### src/rtl/lpddr2_arbiter.sv
// lpddr2_arbiter
//   Two-port arbiter in front of a single LPDDR2 controller port. The
//   instruction-fetch port (read only) and the load/store port share the
//   controller. Arbitration is round-robin, and one transaction is in flight
//   at a time.
//
// Ports
//   clk, rst                 clock; asynchronous active-low reset
//   if_req, if_addr          fetch read request (level) and word address
//   if_rdata, if_ack         fetch read data register and one-cycle ack
//   d_rreq, d_wreq, d_addr   load/store read/write request (level), address
//   d_wdata                  store data
//   d_rdata, d_ack           load data register and one-cycle ack
//   lpddr2_*                 command/data toward and from the controller
//   err                      sticky error (read timeout or rreq+wreq together)
//   state_dbg                current FSM state (IDLE=0 ISSUE=1 WAIT_R=2 RESP=3)
//
// Handshakes
//   Requester side: a request is a level. It is held until the port's ack
//   pulse and dropped in the cycle after the ack. The ack lasts exactly one
//   cycle.
//   Controller side: lpddr2_rreq or lpddr2_wreq is the valid signal, and
//   !lpddr2_waitrequest is the ready signal. A command transfers on a rising
//   edge where valid=1 and waitrequest=0. Address and data stay stable while
//   waitrequest=1. lpddr2_rvalid qualifies lpddr2_read_data and is sampled
//   only while the arbiter waits for read data.

module lpddr2_arbiter #(
    parameter int ADDR_W  = 27,
    parameter int TIMEOUT = 255
) (
    input  logic              clk,
    input  logic              rst,
    input  logic              if_req,
    input  logic [ADDR_W-1:0] if_addr,
    output logic [31:0]       if_rdata,
    output logic              if_ack,
    input  logic              d_rreq,
    input  logic              d_wreq,
    input  logic [ADDR_W-1:0] d_addr,
    input  logic [31:0]       d_wdata,
    output logic [31:0]       d_rdata,
    output logic              d_ack,
    output logic [ADDR_W-1:0] lpddr2_address,
    output logic [31:0]       lpddr2_write_data,
    output logic              lpddr2_rreq,
    output logic              lpddr2_wreq,
    input  logic [31:0]       lpddr2_read_data,
    input  logic              lpddr2_waitrequest,
    input  logic              lpddr2_rvalid,
    output logic              err,
    output logic [1:0]        state_dbg
);

    localparam int CNT_W = $clog2(TIMEOUT + 1);

    typedef enum logic [1:0] {
        IDLE   = 2'd0,
        ISSUE  = 2'd1,
        WAIT_R = 2'd2,
        RESP   = 2'd3
    } state_t;

    state_t             state, state_nxt;
    logic               grant_d;    // transaction in flight belongs to the data port
    logic               is_write;   // transaction in flight is a write
    logic               last_d;     // most recent grant went to the data port
    logic [CNT_W-1:0]   wait_cnt;   // WAIT_R cycles spent so far without rvalid

    logic d_req;
    logic any_req;
    logic pick_d;
    logic timeout_hit;

    assign d_req   = d_rreq | d_wreq;
    assign any_req = if_req | d_req;
    // On a tie the port that did not win last time gets the grant.
    assign pick_d  = d_req & (~if_req | ~last_d);
    // This is the TIMEOUT-th WAIT_R cycle, and still no data has come back.
    assign timeout_hit = (state == WAIT_R) && !lpddr2_rvalid &&
                         (wait_cnt == CNT_W'(TIMEOUT - 1));

    assign state_dbg = state;

    // State register
    always_ff @(posedge clk or negedge rst) begin
        if (!rst) begin
            state <= IDLE;
        end else begin
            state <= state_nxt;
        end
    end

    // Next-state logic
    always_comb begin
        state_nxt = state;
        case (state)
            IDLE:    if (any_req) state_nxt = ISSUE;
            ISSUE:   if (!lpddr2_waitrequest) state_nxt = is_write ? RESP : WAIT_R;
            WAIT_R:  if (lpddr2_rvalid || timeout_hit) state_nxt = RESP;
            RESP:    state_nxt = IDLE;
            default: state_nxt = IDLE;
        endcase
    end

    // FSM outputs
    always_comb begin
        lpddr2_rreq = 1'b0;
        lpddr2_wreq = 1'b0;
        if_ack      = 1'b0;
        d_ack       = 1'b0;
        case (state)
            ISSUE: begin
                lpddr2_rreq = ~is_write;
                lpddr2_wreq = is_write;
            end
            RESP: begin
                if_ack = ~grant_d;
                d_ack  = grant_d;
            end
            default: ;
        endcase
    end

    // Datapath: grant latch, read-data capture, timeout counter, error flag
    always_ff @(posedge clk or negedge rst) begin
        if (!rst) begin
            grant_d           <= 1'b0;
            is_write          <= 1'b0;
            last_d            <= 1'b0;
            lpddr2_address    <= '0;
            lpddr2_write_data <= '0;
            if_rdata          <= '0;
            d_rdata           <= '0;
            wait_cnt          <= '0;
            err               <= 1'b0;
        end else begin
            if (state == IDLE && any_req) begin
                grant_d        <= pick_d;
                last_d         <= pick_d;
                // When rreq and wreq are both high, the request is a write.
                is_write       <= pick_d & d_wreq;
                lpddr2_address <= pick_d ? d_addr : if_addr;
                if (pick_d && d_wreq) begin
                    lpddr2_write_data <= d_wdata;
                end
                if (pick_d && d_rreq && d_wreq) begin
                    err <= 1'b1;
                end
            end

            if (state == WAIT_R) begin
                wait_cnt <= wait_cnt + CNT_W'(1);
            end else begin
                wait_cnt <= '0;
            end

            if (state == WAIT_R) begin
                if (lpddr2_rvalid) begin
                    if (grant_d) d_rdata  <= lpddr2_read_data;
                    else         if_rdata <= lpddr2_read_data;
                end else if (timeout_hit) begin
                    if (grant_d) d_rdata  <= 32'hDEADBEEF;
                    else         if_rdata <= 32'hDEADBEEF;
                    err <= 1'b1;
                end
            end
        end
    end

endmodule

### config.mk
export PLATFORM = ihp-sg13g2
export DESIGN_NAME = lpddr2_arbiter
export DESIGN_NICKNAME = d
export VERILOG_FILES = /design/src/rtl/lpddr2_arbiter.sv
export SDC_FILE = /design/constraint.sdc
export NUM_CORES = 1
export LEC_CHECK = 0
export ABC_AREA = 0
export BUFFER_PORTS_ARGS = -buffer_cell sg13g2_buf_2
export CAP_MARGIN = 20
export CORE_MARGIN = 25
export CORE_UTILIZATION = 44
export DETAILED_ROUTE_END_ITERATION = 10
export MAX_ROUTING_LAYER = Metal4
export PLACE_DENSITY = 0.77
export SYNTH_ARGS = -nofsm -noshare
export SYNTH_HDL_FRONTEND = slang
export SYNTH_SLANG_ARGS = --single-unit
export TNS_END_PERCENT = 1
### constraint.sdc
create_clock -name clk -period 1.1 [get_ports clk]
set_input_delay 0.11 -clock clk [delete_from_list [all_inputs] [get_ports clk]]
set_output_delay 0.11 -clock clk [all_outputs]
set_load 0.03 [all_outputs]
### ihp-sg13g2_excerpts/config.mk
# From ihp-sg13g2/config.mk (excerpt)
# The design's config.mk overrides what is set with ?=.
export DONT_USE_CELLS += \
sg13g2_lgcp_1 \
sg13g2_sighold \
sg13g2_slgcp_1 \
sg13g2_dfrbp_2
export IO_PLACER_V ?= Metal2
export IO_PLACER_H ?= Metal3
export MIN_ROUTING_LAYER    ?= Metal2
export MAX_ROUTING_LAYER    ?= Metal5
### ihp-sg13g2_excerpts/tech.lef
# From ihp-sg13g2/lef/sg13g2_tech.lef (excerpt)
LAYER Metal1
  TYPE ROUTING ;
  DIRECTION HORIZONTAL ;
  PITCH 0.42 ;
  WIDTH 0.16 ;
END Metal1
LAYER Metal2
  TYPE ROUTING ;
  DIRECTION VERTICAL ;
  PITCH 0.48 ;
  WIDTH 0.20 ;
END Metal2
LAYER Metal3
  TYPE ROUTING ;
  DIRECTION HORIZONTAL ;
  PITCH 0.42 ;
  WIDTH 0.20 ;
END Metal3
LAYER Metal4
  TYPE ROUTING ;
  DIRECTION VERTICAL ;
  PITCH 0.48 ;
  WIDTH 0.20 ;
END Metal4
LAYER Metal5
  TYPE ROUTING ;
  DIRECTION HORIZONTAL ;
  PITCH 0.42 ;
  WIDTH 0.20 ;
END Metal5
# From ihp-sg13g2/lef/sg13g2_stdcell.lef (excerpt)
SITE CoreSite
  CLASS CORE ;
  SIZE 0.48 BY 3.78 ;
END CoreSite
### ihp-sg13g2_excerpts/setRC.tcl
# From ihp-sg13g2/setRC.tcl (excerpt)
# Resistance in kohm and capacitance in pF, per um of wire. Final timing uses extracted values instead.
set_layer_rc -layer Metal2 -resistance 2.53519E-03 -capacitance 1.69121E-04
set_layer_rc -layer Metal3 -resistance 1.54329E-03 -capacitance 1.82832E-04
set_layer_rc -layer Metal4 -resistance 6.31424E-04 -capacitance 1.66454E-04
set_layer_rc -layer Metal5 -resistance 6.84051E-04 -capacitance 8.57431E-05
set_wire_rc -signal -resistance 2.07259E-03 -capacitance 1.73072E-04
set_wire_rc -clock -resistance 2.48603E-03 -capacitance 1.44812E-04
### ihp-sg13g2_excerpts/cells.lib
/* Excerpt of the cell library that the flow read, with its values unchanged. Cells: for some kinds
   of gate, the type with the most total area after synthesis. It also covers part of the worst
   setup path after synthesis. Some of that path's arcs have their delay table, with only the index
   points near the path's slews and loads. Where several tables fit an arc's edges, the slowest sets
   its delay; tables that set no delay on this path are left out. Other cells, attributes and tables
   are omitted. */
/* ihp-sg13g2/lib/sg13g2_stdcell_typ_1p20V_25C.lib */
library (sg13g2_stdcell_typ_1p20V_25C) {
  delay_model : table_lookup;
  capacitive_load_unit (1,pf);
  leakage_power_unit : "1pW";
  time_unit : "1ns";
  voltage_unit : "1V";
  nom_temperature : 25;
  nom_voltage : 1.2;
  operating_conditions (sg13g2_stdcell_typ_1p20V_25C) {
    process : 1;
    temperature : 25;
    voltage : 1.2;
  }
  lu_table_template (TIMING_DELAY_7x7ds1) {
    variable_1 : input_net_transition;
    variable_2 : total_output_net_capacitance;
  }
  cell (sg13g2_a22oi_1) {
    area : 10.8486;
    cell_leakage_power : 138.865;
    pin (Y) {
      direction : "output";
      function : "!((A1*A2)+(B1*B2))";
    }
    pin (A1) {
      direction : "input";
      capacitance : 0.00310361;
    }
    pin (A2) {
      direction : "input";
      capacitance : 0.00309569;
    }
    pin (B1) {
      direction : "input";
      capacitance : 0.00303787;
    }
    pin (B2) {
      direction : "input";
      capacitance : 0.00301539;
    }
  }
  cell (sg13g2_buf_1) {
    area : 7.2576;
    pin (X) {
      direction : "output";
      function : "A";
      timing () {
        related_pin : "A";
        timing_sense : positive_unate;
        timing_type : combinational;
        cell_rise (TIMING_DELAY_7x7ds1) {
          index_1 ("0.0186, 0.0966");
          index_2 ("0.039, 0.0648, 0.108");
          values ( \
            "0.158891, 0.230819, 0.350969", \
            "0.192875, 0.26469, 0.385024" \
          );
        }
      }
    }
    pin (A) {
      direction : "input";
      capacitance : 0.00226339;
    }
  }
  cell (sg13g2_dfrbpq_1) {
    area : 48.9888;
    cell_leakage_power : 510.516;
    pin (Q) {
      direction : "output";
      function : "IQ";
      timing () {
        related_pin : "CLK";
        timing_sense : non_unate;
        timing_type : rising_edge;
        cell_fall (TIMING_DELAY_7x7ds1) {
          index_1 ("0.0186, 0.0966");
          index_2 ("0.0234, 0.039, 0.0648");
          values ( \
            "0.209118, 0.243731, 0.300859", \
            "0.246853, 0.281603, 0.338701" \
          );
        }
      }
    }
    pin (CLK) {
      direction : "input";
      capacitance : 0.00276968;
    }
    pin (D) {
      direction : "input";
      capacitance : 0.00141962;
    }
    pin (RESET_B) {
      direction : "input";
      capacitance : 0.00508666;
    }
    ff (IQ,IQN) {
      clear : "RESET_B'";
      clocked_on : "CLK";
      next_state : "D";
    }
  }
  cell (sg13g2_mux2_1) {
    area : 18.144;
    cell_leakage_power : 246.339;
    pin (X) {
      direction : "output";
      function : "(!S*A0)+(S*A1)";
      timing () {
        related_pin : "S";
        timing_sense : negative_unate;
        timing_type : combinational;
        when : "(A0 * !A1)";
        cell_fall (TIMING_DELAY_7x7ds1) {
          index_1 ("0.174, 0.3294, 0.6408");
          index_2 ("0.001, 0.0234");
          values ( \
            "0.193266, 0.259153", \
            "0.223782, 0.289763", \
            "0.268417, 0.334422" \
          );
        }
      }
    }
    pin (A0) {
      direction : "input";
      capacitance : 0.00278055;
    }
    pin (A1) {
      direction : "input";
      capacitance : 0.00288461;
    }
    pin (S) {
      direction : "input";
      capacitance : 0.00505031;
    }
  }
  cell (sg13g2_nor2_1) {
    area : 7.2576;
    pin (Y) {
      direction : "output";
      function : "!(A+B)";
      timing () {
        related_pin : "A";
        timing_sense : negative_unate;
        timing_type : combinational;
        cell_rise (TIMING_DELAY_7x7ds1) {
          index_1 ("0.0966, 0.174");
          index_2 ("0.001, 0.0234");
          values ( \
            "0.0656106, 0.20404", \
            "0.078468, 0.231196" \
          );
        }
      }
    }
    pin (A) {
      direction : "input";
      capacitance : 0.00304068;
    }
    pin (B) {
      direction : "input";
      capacitance : 0.00291906;
    }
  }
  cell (sg13g2_nor2b_1) {
    area : 9.072;
    pin (Y) {
      direction : "output";
      function : "!(A+!B_N)";
      timing () {
        related_pin : "B_N";
        timing_sense : positive_unate;
        timing_type : combinational;
        cell_rise (TIMING_DELAY_7x7ds1) {
          index_1 ("0.0186, 0.0966, 0.174");
          index_2 ("0.001, 0.0234");
          values ( \
            "0.0718906, 0.203199", \
            "0.105429, 0.236985", \
            "0.126989, 0.258726" \
          );
        }
      }
    }
    pin (A) {
      direction : "input";
      capacitance : 0.00292348;
    }
    pin (B_N) {
      direction : "input";
      capacitance : 0.00226593;
    }
  }
}
* The excerpt's cells in the synthesized netlist
** Instances and area
- dfrbpq_1 :: count 136, area 6662.5 sq um
- mux2_1 :: count 86, area 1560.4 sq um
- a22oi_1 :: count 49, area 531.6 sq um
- nor2_1 :: count 15, area 108.9 sq um
- buf_1 :: count 10, area 72.6 sq um
- nor2b_1 :: count 1, area 9.1 sq um
- types not in the excerpt (19) :: count 166, area 1487.8 sq um
- all cells :: count 463, area 10432.8 sq um

* Worst setup path after synthesis, arc by arc
No wires, ideal clock.
** Launch
- Path type :: register -> register
- Clock arrival at the launching flip-flop :: 0.0000 ns
** Arcs
- dfrbpq_1 :: timing arc CLK->Q, edge in and out rise->fall, input slew 0.0000 ns, load 0.0462 pF, arc delay 0.2506 ns, output arrival 0.2506 ns
- nor2_1 :: timing arc A->Y, edge in and out fall->rise, input slew 0.1464 ns, load 0.0083 pF, arc delay 0.1222 ns, output arrival 0.3728 ns
- nor2b_1 :: timing arc B_N->Y, edge in and out rise->rise, input slew 0.1048 ns, load 0.0072 pF, arc delay 0.1444 ns, output arrival 0.5172 ns
- buf_1 :: timing arc A->X, edge in and out rise->rise, input slew 0.0796 ns, load 0.0510 pF, arc delay 0.2188 ns, output arrival 0.7360 ns
- mux2_1 :: timing arc S->X, edge in and out rise->fall, input slew 0.2150 ns, load 0.0014 pF, arc delay 0.2026 ns, output arrival 0.9386 ns
** At the end point
- Arrival :: 0.9386 ns
- Required time :: 0.9776 ns
- Slack :: 0.0390 ns

==> impl_metrics.ini <==
[power_and_ir_drop]
clock_power_share_pct = 25.7
p_switching_uw = 6690
power.density_mw_per_mm2 = 1490
power_uw = 23800
sequentialPowerShare_pct = 44.1
internal-power_uw = 17100
ir_drop_mv = 14.1
swShare_pct = 28.2
leakagePower_uw = 0.626
power_frac_comb_pct = 30.1

[route]
wl_per_cell_um = 33.7
wl_metal3_mm = 12.1
detailedRoute.firstPassIterationCount = 4
route.metal4.wl_mm = 1.13
drc = 0
vias_per_cell = 5.73
routed-via-count = 5114
wl_metal2_mm = 16.8
first_iter_violations = 316
routed_wl_mm = 30.0
antenna_left = 0

[critical_path]
regToRegSetupSlack_ns = -0.06
slowest_delay_ns = 0.22
crit_fanout = 8
worstPathArrival_ns = 1.38
crit_end = d_rdata[28]$_DFFE_PN0P_
worst_setup_path_end_kind = flip-flop
r2r-start = wait_cnt[4]$_DFF_PN0_
crit_type = flip-flop to flip-flop
reg2reg_depth = 6
cpMaxStageDelayCell = nor4_2
r2r_end = d_rdata[28]$_DFFE_PN0P_
crit_path_cell_trace = nand3_1, nor4_2, o21ai_1, buf_4, buf_8, a22oi_1
crit_path_start_kind = flip-flop
worstSetupStartpoint = wait_cnt[4]$_DFF_PN0_
required_ns = 1.32

[finish]
fillCellCount = 951
nets = 1011
mostFrequentLayoutCell = buf_2
most-common-layout-cells = 272 x buf_2, 132 x dfrbpq_1, 88 x inv_1
drive_gt1_share_pct = 40.1
areaGrowthSynthToFinish_pct = 52.6
design_area_mm2 = 0.0159
num_antenna_cells = 0

[timing]
finalCritPeriodShare_pct = 106
drv_fanout = 1
skew_ns = 0.00713
setup_slack_ns = -0.0611
setup_viol = 44
rsz0062_at_grt = yes
slew_headroom_pct = 90.9
tightest_slew_ns = 0.227
period_needed_ns = 1.16
max_freq_ghz = 0.861
slew_viol_final = 0
finalHoldViolCount = 0

[hold_path]
min_path_type = primary input to flip-flop

[floorplanning]
die_y_um = 204
n_tap_cell = 0
core-area_mm2 = 0.0232
fp.dieW_um = 204
start_util_pct = 45.1
rows = 40
ios = 255
dieArea_mm2 = 0.0416

[global_routing]
globalRouteOverflowTotal = 0
antenna_found_initial = 0
grt_util_metal3_pct = 13.2
grt_pass1_vias = 5392
grt_first_pass_wirelength_mm = 42.9
metal2_usage_pct = 24.8
use_metal4_pct = 0.116
grt_busiest_layer = Metal2
grt_max_degree = 17
grt.total_usage_pct = 12.7

[status]
outcome = finished with violations
violations = fanout limit, setup timing

[cts]
cts_tree = done
cts_max_path_buffers = 3
htreeDepth = 5
cts_buffers = 49
insertion_delay_ns = 0.36
clockRootBuffer = buf_8
clkTransAtPathRegs_ns = 0.03
cts_sinks = 136

[yosys]
yosysWarnings = 1
synth-seq-area-share_pct = 63.9
synthCells = 463
netlist_area_mm2 = 0.0104
avgSynthCellArea_um2 = 22.5
yosys_register_bits = 136
syn_nets = 588
ys_types = 25

[placement]
place.gp.congestion = 0.731
dp_hpwl_mm = 21.5
dpl-instance-area_mm2 = 0.0131
portBuffers = 254

[run]
drv_cap = 0
## power groups by stage
| stage | Clock [uW] | Sequential, uW | Combinational (uW) |
|---|---|---|---|
| CTS | 6150 | 10500 | 7090 |
| global placement | 0 | 10400 | 6710 |
| finish | 6120 | 10500 | 7170 |
| global route | 6410 | 10700 | 7600 |
| floorplan | 0 | 12300 | 2100 |
| detailed placement | 0 | 10500 | 6890 |
## registers in the layout, summed over array words and instances (netlist names), 2 cells and up
signal,flops
wait_cnt,8
lpddr2_address,27
state_dbg,2
lpddr2_write_data,32
d_rdata,32
if_rdata,32
## cells in the mapped netlist
cell type	instances	share of area [%]
xor2_1	3	0.42
o21ai_1	7	0.61
buf_2	10	0.87
nor2b_1	1	0.087
inv_1	80	4.2
nor2_1	15	1.0
nand2_1	6	0.42
nand2b_1	1	0.087
a22oi_1	49	5.1
and3_1	2	0.24
buf_1	10	0.70
and2_1	16	1.4
a21o_1	17	2.1
buf_4	2	0.28
buf_16	2	0.87
nand4_1	1	0.10
nand3_1	3	0.26
nor3_2	2	0.31
mux2_1	86	15
nor3_1	4	0.35
nor4_2	1	0.21
xnor2_1	4	0.56
dfrbpq_1	136	64
buf_8	4	0.90
a221oi_1	1	0.14
## per-layer routing
metal	vias up	part of all wire [%]
Metal3	144	40
Metal2	2454	56
Metal5	-	0
Metal4	0	3.8
Metal1	2516	-
## how the worst min path moves through the flow
stage	start	endpoint	cells past startpoint
3_3_place_gp	lpddr2_waitrequest	state_dbg[1]$_DFFE_PN0P_	2
4_1_cts	d_addr[21]	lpddr2_address[21]$_DFFE_PN0P_	3
6_report	d_addr[21]	lpddr2_address[21]$_DFFE_PN0P_	3
2_1_floorplan	lpddr2_waitrequest	state_dbg[1]$_DFFE_PN0P_	1
5_1_grt	d_addr[10]	lpddr2_address[10]$_DFFE_PN0P_	3
3_5_place_dp	lpddr2_waitrequest	state_dbg[1]$_DFFE_PN0P_	2
## timing repair
action,in CTS,in global routing
pin swaps,1,12
resized for setup,7,19
setup buffers,0,8
hold buffers,65,0
endpoints found under the hold margin,96,0
setup endpoints to repair,16,67
## critical path, delay by kind of cell, from the launching register on
kind	cells	cell delay (ns)
flops	1	0.19
simple gates	2	0.35
buf+inv	2	0.22
compound gates	2	0.27
## layout make-up
class	instances	area [um^2]	share of cell area, %
multi-input cells	219	2980	18.7
clock inverters	8	43.5	0.273
flip-flops and latches	136	6670	41.9
repair buffers	400	4290	27.0
inverters	80	435	2.73
clock buffers	49	1500	9.45
## kinds of logic (layout without fill, tap and decap cells)
kind of cell | count (synthesis) | after routing | share of synthesized area (%)
AOI/OAI and AO/OA | 74 | 74 | 7.91
xor gates and xnor gates | 7 | 7 | 0.974
buffers and inverters | 108 | 537 | 7.79
DFF | 136 | 136 | 63.9
muxes | 86 | 86 | 15.0
and+or+nand+nor | 52 | 52 | 4.50
## stage by stage
step | TNS (ns) | setup slack (ns) | util, % | hold WS (ns) | std cells
after detailed placement | -0.613 | -0.0784 | 56.8 | 0.267 | 762
after global routing | -3.64 | -0.121 | 68.8 | 0.0106 | 892
after global placement | 0 | 0.0281 | 56.7 | 0.265 | 760
after CTS | -0.0108 | -0.0108 | 68.2 | 0.00948 | 884
after floorplan | 0 | 0.0390 | - | 0.192 | 463
final | -0.846 | -0.0611 | 68.8 | 0.0256 | 892
Note: power is estimated with default switching activity, not from simulation.
